==> config.mk <==
export PLATFORM = ihp-sg13g2
export DESIGN_NAME = hazard_ctrl
export DESIGN_NICKNAME = d
export VERILOG_FILES = /design/src/rtl/hazard_pkg.sv /design/src/rtl/hazard_ctrl_load_use_detect.sv /design/src/rtl/hazard_ctrl.sv
export SDC_FILE = /design/constraint.sdc
export NUM_CORES = 1
export LEC_CHECK = 0
export ABC_AREA = 0
export BUFFER_PORTS_ARGS = -buffer_cell sg13g2_buf_2
export CAP_MARGIN = 10
export CORE_AREA = 17 17 80 83
export DETAILED_ROUTE_END_ITERATION = 10
export DIE_AREA = 0 0 97 100
export PLACE_DENSITY = 0.46
export SYNTH_ARGS = -nofsm -noshare
export SYNTH_HDL_FRONTEND = slang
export SYNTH_SLANG_ARGS = --single-unit
==> constraint.sdc <==
create_clock -name clk -period 1.08 [get_ports clk]
set_input_delay 0.162 -clock clk [delete_from_list [all_inputs] [get_ports clk]]
set_output_delay 0.162 -clock clk [all_outputs]
set_load 0.05 [all_outputs]
==> src/rtl/hazard_pkg.sv <==
// Shared definitions for the pipeline hazard controller.
package hazard_pkg;

    // Stall sequencer states; encoding is fixed so waveforms decode consistently.
    typedef enum logic [1:0] {
        StRun     = 2'd0,
        StLuStall = 2'd1,
        StMemWait = 2'd2
    } hz_state_t;

    localparam logic [4:0]  REG_ZERO            = 5'd0;
    localparam int unsigned MEM_TIMEOUT_DEFAULT = 16;

endpackage

==> src/rtl/hazard_ctrl_load_use_detect.sv <==
// Load-use hazard detector: a load in EX writes a register the instruction in ID reads.
module load_use_detect
    import hazard_pkg::*;
(
    input  logic [4:0] id_rs,
    input  logic [4:0] id_rt,
    input  logic       id_uses_rt,
    input  logic       ex_mem_read,
    input  logic [4:0] ex_rt,
    output logic       hit
);

    // $0 is hardwired to zero, so a load targeting it never creates a dependency.
    always_comb begin
        hit = ex_mem_read && (ex_rt != REG_ZERO) &&
              ((ex_rt == id_rs) || (id_uses_rt && (ex_rt == id_rt)));
    end

endmodule

==> src/rtl/hazard_ctrl.sv <==
// Pipeline hazard controller for the 5-stage MIPS datapath.
// Handles load-use stalls, taken-branch flushes and data-memory wait states,
// with a watchdog that raises a sticky mem_err when memory stays busy too long.
// Optional statistics counters are built when HAZARD_STATS_EN is defined.
module hazard_ctrl
    import hazard_pkg::*;
#(
    parameter int unsigned MEM_TIMEOUT = MEM_TIMEOUT_DEFAULT
`ifdef HAZARD_STATS_EN
    ,
    parameter int unsigned CNT_W = 16
`endif
) (
    input  logic             clk,
    input  logic             rst,
    input  logic [4:0]       id_rs,
    input  logic [4:0]       id_rt,
    input  logic             id_uses_rt,
    input  logic             ex_mem_read,
    input  logic [4:0]       ex_rt,
    input  logic             ex_branch_taken,
    input  logic             mem_busy,
    output logic             pc_write,
    output logic             if_id_write,
    output logic             id_ex_bubble,
    output logic             if_id_flush,
    output logic             id_ex_flush,
    output logic             ex_mem_hold,
    output logic             mem_err
`ifdef HAZARD_STATS_EN
    ,
    output logic [CNT_W-1:0] stall_count,
    output logic [CNT_W-1:0] flush_count
`endif
);

    localparam int unsigned      WaitW    = $clog2(MEM_TIMEOUT + 1);
    // Counter value on the busy cycle that completes the timeout window.
    localparam logic [WaitW-1:0] WaitLast = WaitW'(MEM_TIMEOUT - 1);

    hz_state_t        state_q, state_d;
    logic [WaitW-1:0] wait_q, wait_d;
    logic             mem_err_q, mem_err_d;
    logic             lu_hit;

    load_use_detect u_load_use_detect (
        .id_rs       (id_rs),
        .id_rt       (id_rt),
        .id_uses_rt  (id_uses_rt),
        .ex_mem_read (ex_mem_read),
        .ex_rt       (ex_rt),
        .hit         (lu_hit)
    );

    // Next-state and zero-latency pipeline controls from current state and inputs.
    always_comb begin
        pc_write     = 1'b1;
        if_id_write  = 1'b1;
        id_ex_bubble = 1'b0;
        if_id_flush  = 1'b0;
        id_ex_flush  = 1'b0;
        ex_mem_hold  = 1'b0;
        state_d      = StRun;
        wait_d       = '0;
        mem_err_d    = mem_err_q;

        case (state_q)
            StRun, StLuStall: begin
                if (mem_busy) begin
                    pc_write    = 1'b0;
                    if_id_write = 1'b0;
                    ex_mem_hold = 1'b1;
                    if (MEM_TIMEOUT <= 1) begin
                        // A one-cycle window expires on its first busy cycle.
                        mem_err_d = 1'b1;
                    end else begin
                        wait_d  = WaitW'(1);
                        state_d = StMemWait;
                    end
                end else if (ex_branch_taken) begin
                    if_id_flush = 1'b1;
                    id_ex_flush = 1'b1;
                end else if ((state_q == StRun) && lu_hit) begin
                    // The bubble cycle resolves the hazard, so LU_STALL skips detection.
                    pc_write     = 1'b0;
                    if_id_write  = 1'b0;
                    id_ex_bubble = 1'b1;
                    state_d      = StLuStall;
                end
            end
            StMemWait: begin
                // EX is frozen here, so a branch indication is stale and ignored.
                if (mem_busy) begin
                    pc_write    = 1'b0;
                    if_id_write = 1'b0;
                    ex_mem_hold = 1'b1;
                    if (wait_q == WaitLast) begin
                        mem_err_d = 1'b1;
                    end else begin
                        wait_d  = wait_q + WaitW'(1);
                        state_d = StMemWait;
                    end
                end
            end
            default: begin
                state_d = StRun;
            end
        endcase

        // Reset drives the pipe into a flushed, bubbled, non-advancing state.
        if (rst) begin
            pc_write     = 1'b0;
            if_id_write  = 1'b0;
            id_ex_bubble = 1'b1;
            if_id_flush  = 1'b1;
            id_ex_flush  = 1'b1;
            ex_mem_hold  = 1'b0;
        end
    end

    // State, wait counter and sticky timeout flag.
    always_ff @(posedge clk) begin
        if (rst) begin
            state_q   <= StRun;
            wait_q    <= '0;
            mem_err_q <= 1'b0;
        end else begin
            state_q   <= state_d;
            wait_q    <= wait_d;
            mem_err_q <= mem_err_d;
        end
    end

    // The flag reads clear for the whole reset cycle, not only after it.
    always_comb begin
        mem_err = mem_err_q & ~rst;
    end

`ifdef HAZARD_STATS_EN
    logic [CNT_W-1:0] stall_q, flush_q;

    // Saturating counts of stalled-PC cycles and IF/ID flush cycles.
    always_ff @(posedge clk) begin
        if (rst) begin
            stall_q <= '0;
            flush_q <= '0;
        end else begin
            if (!pc_write && (stall_q != {CNT_W{1'b1}})) begin
                stall_q <= stall_q + CNT_W'(1);
            end
            if (if_id_flush && (flush_q != {CNT_W{1'b1}})) begin
                flush_q <= flush_q + CNT_W'(1);
            end
        end
    end

    // Counters read zero while reset is held.
    always_comb begin
        stall_count = rst ? '0 : stall_q;
        flush_count = rst ? '0 : flush_q;
    end
`endif

endmodule

==> results.py <==
metrics = {
    "power_and_ir_drop": {
        "cellPowerDensity_nw_per_um2": 433,
        "vdd_drop_max_mv": 2.81,
        "p_leak_nw": 148,
    },
    "route": {
        "wl_metal3_microns": 898,
        "viasPerCell": 4.85,
        "firstDrtPassIters": 2,
        "wl_microns": 2360,
        "drc": 0,
        "wl_metal4_microns": 0,
        "metal2Wirelength_microns": 1460,
        "wl_per_cell_microns": 22.7,
        "vias": 504,
        "ant_nets": 0,
        "drt_iter0_drc": 25,
    },
    "floorplan": {
        "die_w_microns": 97,
        "boundaryPins": 28,
        "placementRows": 16,
        "floorplan.initialDensity_pct": 25.2,
        "fp.dieH_microns": 100,
        "core_area_sq_um": 3770,
        "dieArea_sq_um": 9700,
        "taps": 0,
    },
    "cells_and_area": {
        "multiInputGateArea_sq_um": 553,
        "final_area_sq_um": 1560,
        "drive_above_1_share_pct": 41.3,
        "antenna_cells": 0,
        "fin_nets": 127,
        "fillers": 251,
        "fin_util_pct": 41.4,
        "regArea_sq_um": 394,
        "area_growth_pct": 64.0,
    },
    "setup_path": {
        "startpoint_type": "primary input",
        "worst-path-max-fanout": 3,
        "cpPeakStageDelay_ns": 0.15,
        "crit_family": "simple AND/OR/NAND/NOR gates",
        "cp_cell_sequence": "buf_2 > xor2_1 > nor4_2 > and3_1 > o21ai_1 > o21ai_1 > buf_4",
        "path_buf_inv": 2,
        "critPathSlowestCell": "buf_4",
        "worstSetupEndpointType": "primary output",
        "arrival_ns": 0.97,
        "cp_common_cell": "o21ai_1",
        "crit_required_ns": 0.92,
        "critPathKind": "primary input to primary output",
    },
    "timing": {
        "fin_worst_skew_ns": 0.00246,
        "fin_ws_ns": -0.0565,
        "worstMarginPinSlew_ns": 0.158,
        "tns_ns": -0.116,
        "min_period_ns": 1.14,
        "hold_viol": 0,
        "fmaxAchievable_mhz": 880,
        "drv_fanout": 0,
        "setup_viol": 3,
        "finalCritPeriodShare_pct": 105,
        "fin_hold_ws_ns": 0.131,
        "finalMaxSlewViolations": 0,
        "rsz0062_at_grt": "true",
        "relSlewSlack_pct": 93.7,
    },
    "synth": {
        "synthCells": 62,
        "yosys.area_share.simple_pct": 27.2,
        "yosys.area.top_type": "dfrbpq_1",
        "synth_comb_area_leader": "simple AND/OR/NAND/NOR gates",
        "synth_xor_area_share_pct": 19.8,
        "synth_area_sq_um": 953,
        "synth_cell_types": 20,
        "avgSynthCellArea_sq_um": 15.4,
        "netlist.area_leader.share_pct": 41.1,
        "yosys-top-cells-count": "8 x dfrbpq_1, 8 x xor2_1, 6 x o21ai_1",
        "muxShareOfSynthArea_pct": 0,
        "ys_seq_area_share_pct": 41.1,
        "synth-compound-area-share_pct": 6.67,
        "synth_area_leaders": "dfrbpq_1 41%, xor2_1 12%, xnor2_1 7.6%",
        "ys.flop_type": "dfrbpq_1",
        "yosysWarnings": 1,
        "yosys_register_bits": 8,
    },
    "cts": {
        "clock_latency_ns": 0.16,
        "cts_made_buffers": 3,
        "cts_root_buf": "buf_2",
        "postCtsSetupRepairBufs": 0,
        "clkSinkCount": 8,
        "cts_tree": "done",
        "clkTransAtPathRegs_ns": 0.05,
        "clk_path_buf_depth": 2,
        "h-tree-depth": 1,
    },
    "global_routing": {
        "grt_pass1_wl_microns": 3560,
        "overflow": 0,
        "grtUsageTotal_pct": 3.51,
        "grt_max_degree": 7,
        "grt_antenna_before_repair": 0,
        "grt_pass1_vias": 563,
    },
    "place": {
        "dp_hpwl_microns": 1870,
        "placed_cell_area_sq_um": 1290,
        "port_buffers": 27,
        "place_congestion": 0.520,
    },
    "min_path": {
        "hold_path_class": "primary input to register",
    },
    "status": {
        "status": "finished with violations",
        "violations": "setup timing",
    },
    "flow_run": {
        "cap_violations": 0,
    },
}
==> per-stage QoR <==
step | power, mW | instances | worst slack (ns)
after global routing | 0.707 | 104 | -0.144
after CTS | 0.653 | 104 | -0.0775
after detailed placement | 0.520 | 101 | -0.102
final | 0.676 | 104 | -0.0565
after global placement | 0.520 | 101 | -0.107
after floorplan | 0.471 | 69 | -0.125
==> cell type report <==
cell class	count	area share [%]
clock buffers	3	1.74
inverters	5	1.86
multi-input cells	46	35.4
flip-flops and latches	8	25.2
tie cells	8	3.72
repair buffers	34	32.1
==> kinds of logic (layout without fill, tap and decap cells) <==
group,Yosys count,in the layout
AOI/OAI and AO/OA,7,7
xor gates and xnor gates,13,13
other,1,8
DFF,8,8
and+or+nand+nor,26,26
buffers and inverters,7,42
==> routing by layer <==
layer	vias up	part of all wire [%]	global-route usage, %
Metal5	-	0	0
Metal4	0	0	0
Metal3	0	38	4.94
Metal2	217	62	9.86
Metal1	287	-	-
==> registers in the layout (all words and copies together) (netlist names) <==
register   flops
wait_q         5
mem_err_q      1
state_q        2
==> final timing paths <==
check	slack, ns	cells after the start	startpoint	end
min reg2reg	0.29	1	wait_q[4]	wait_q[4]
min	0.13	2	rst	state_q[0]
max reg2reg	0.30	4	state_q[1]	wait_q[1]
max	-0.06	7	id_rt[2]	id_ex_bubble
==> where the power goes <==
group	internal [mW]	switching (mW)
Combinational	0.0835	0.0661
Clock	0.0550	0.0653
Sequential	0.404	0.00263
==> repair_timing <==
item | CTS | global route
hold endpoints to repair | 0 | 0
endpoints found under the setup margin | 3 | 5
gates resized for setup | 5 | 20
hold buffers | 0 | 0
pin swaps | 6 | 6
==> cell usage in the layout, fill, tap and decap left out <==
cell type / instances
a21oi_1: 1
and2_2: 1
and3_1: 2
buf_1: 5
buf_16: 3
buf_2: 22
buf_4: 1
buf_8: 6
dfrbpq_1: 7
dfrbpq_2: 1
inv_1: 4
inv_2: 1
nand2_1: 4
nand2_2: 1
nand2b_1: 1
nand3_1: 2
nand4_1: 2
nor2_1: 4
nor2b_1: 1
nor2b_2: 2
nor3_2: 1
nor4_2: 4
o21ai_1: 6
or2_1: 1
tiehi: 8
xnor2_1: 5
xor2_1: 8
No activity file was read; power rests on OpenSTA's default activity.
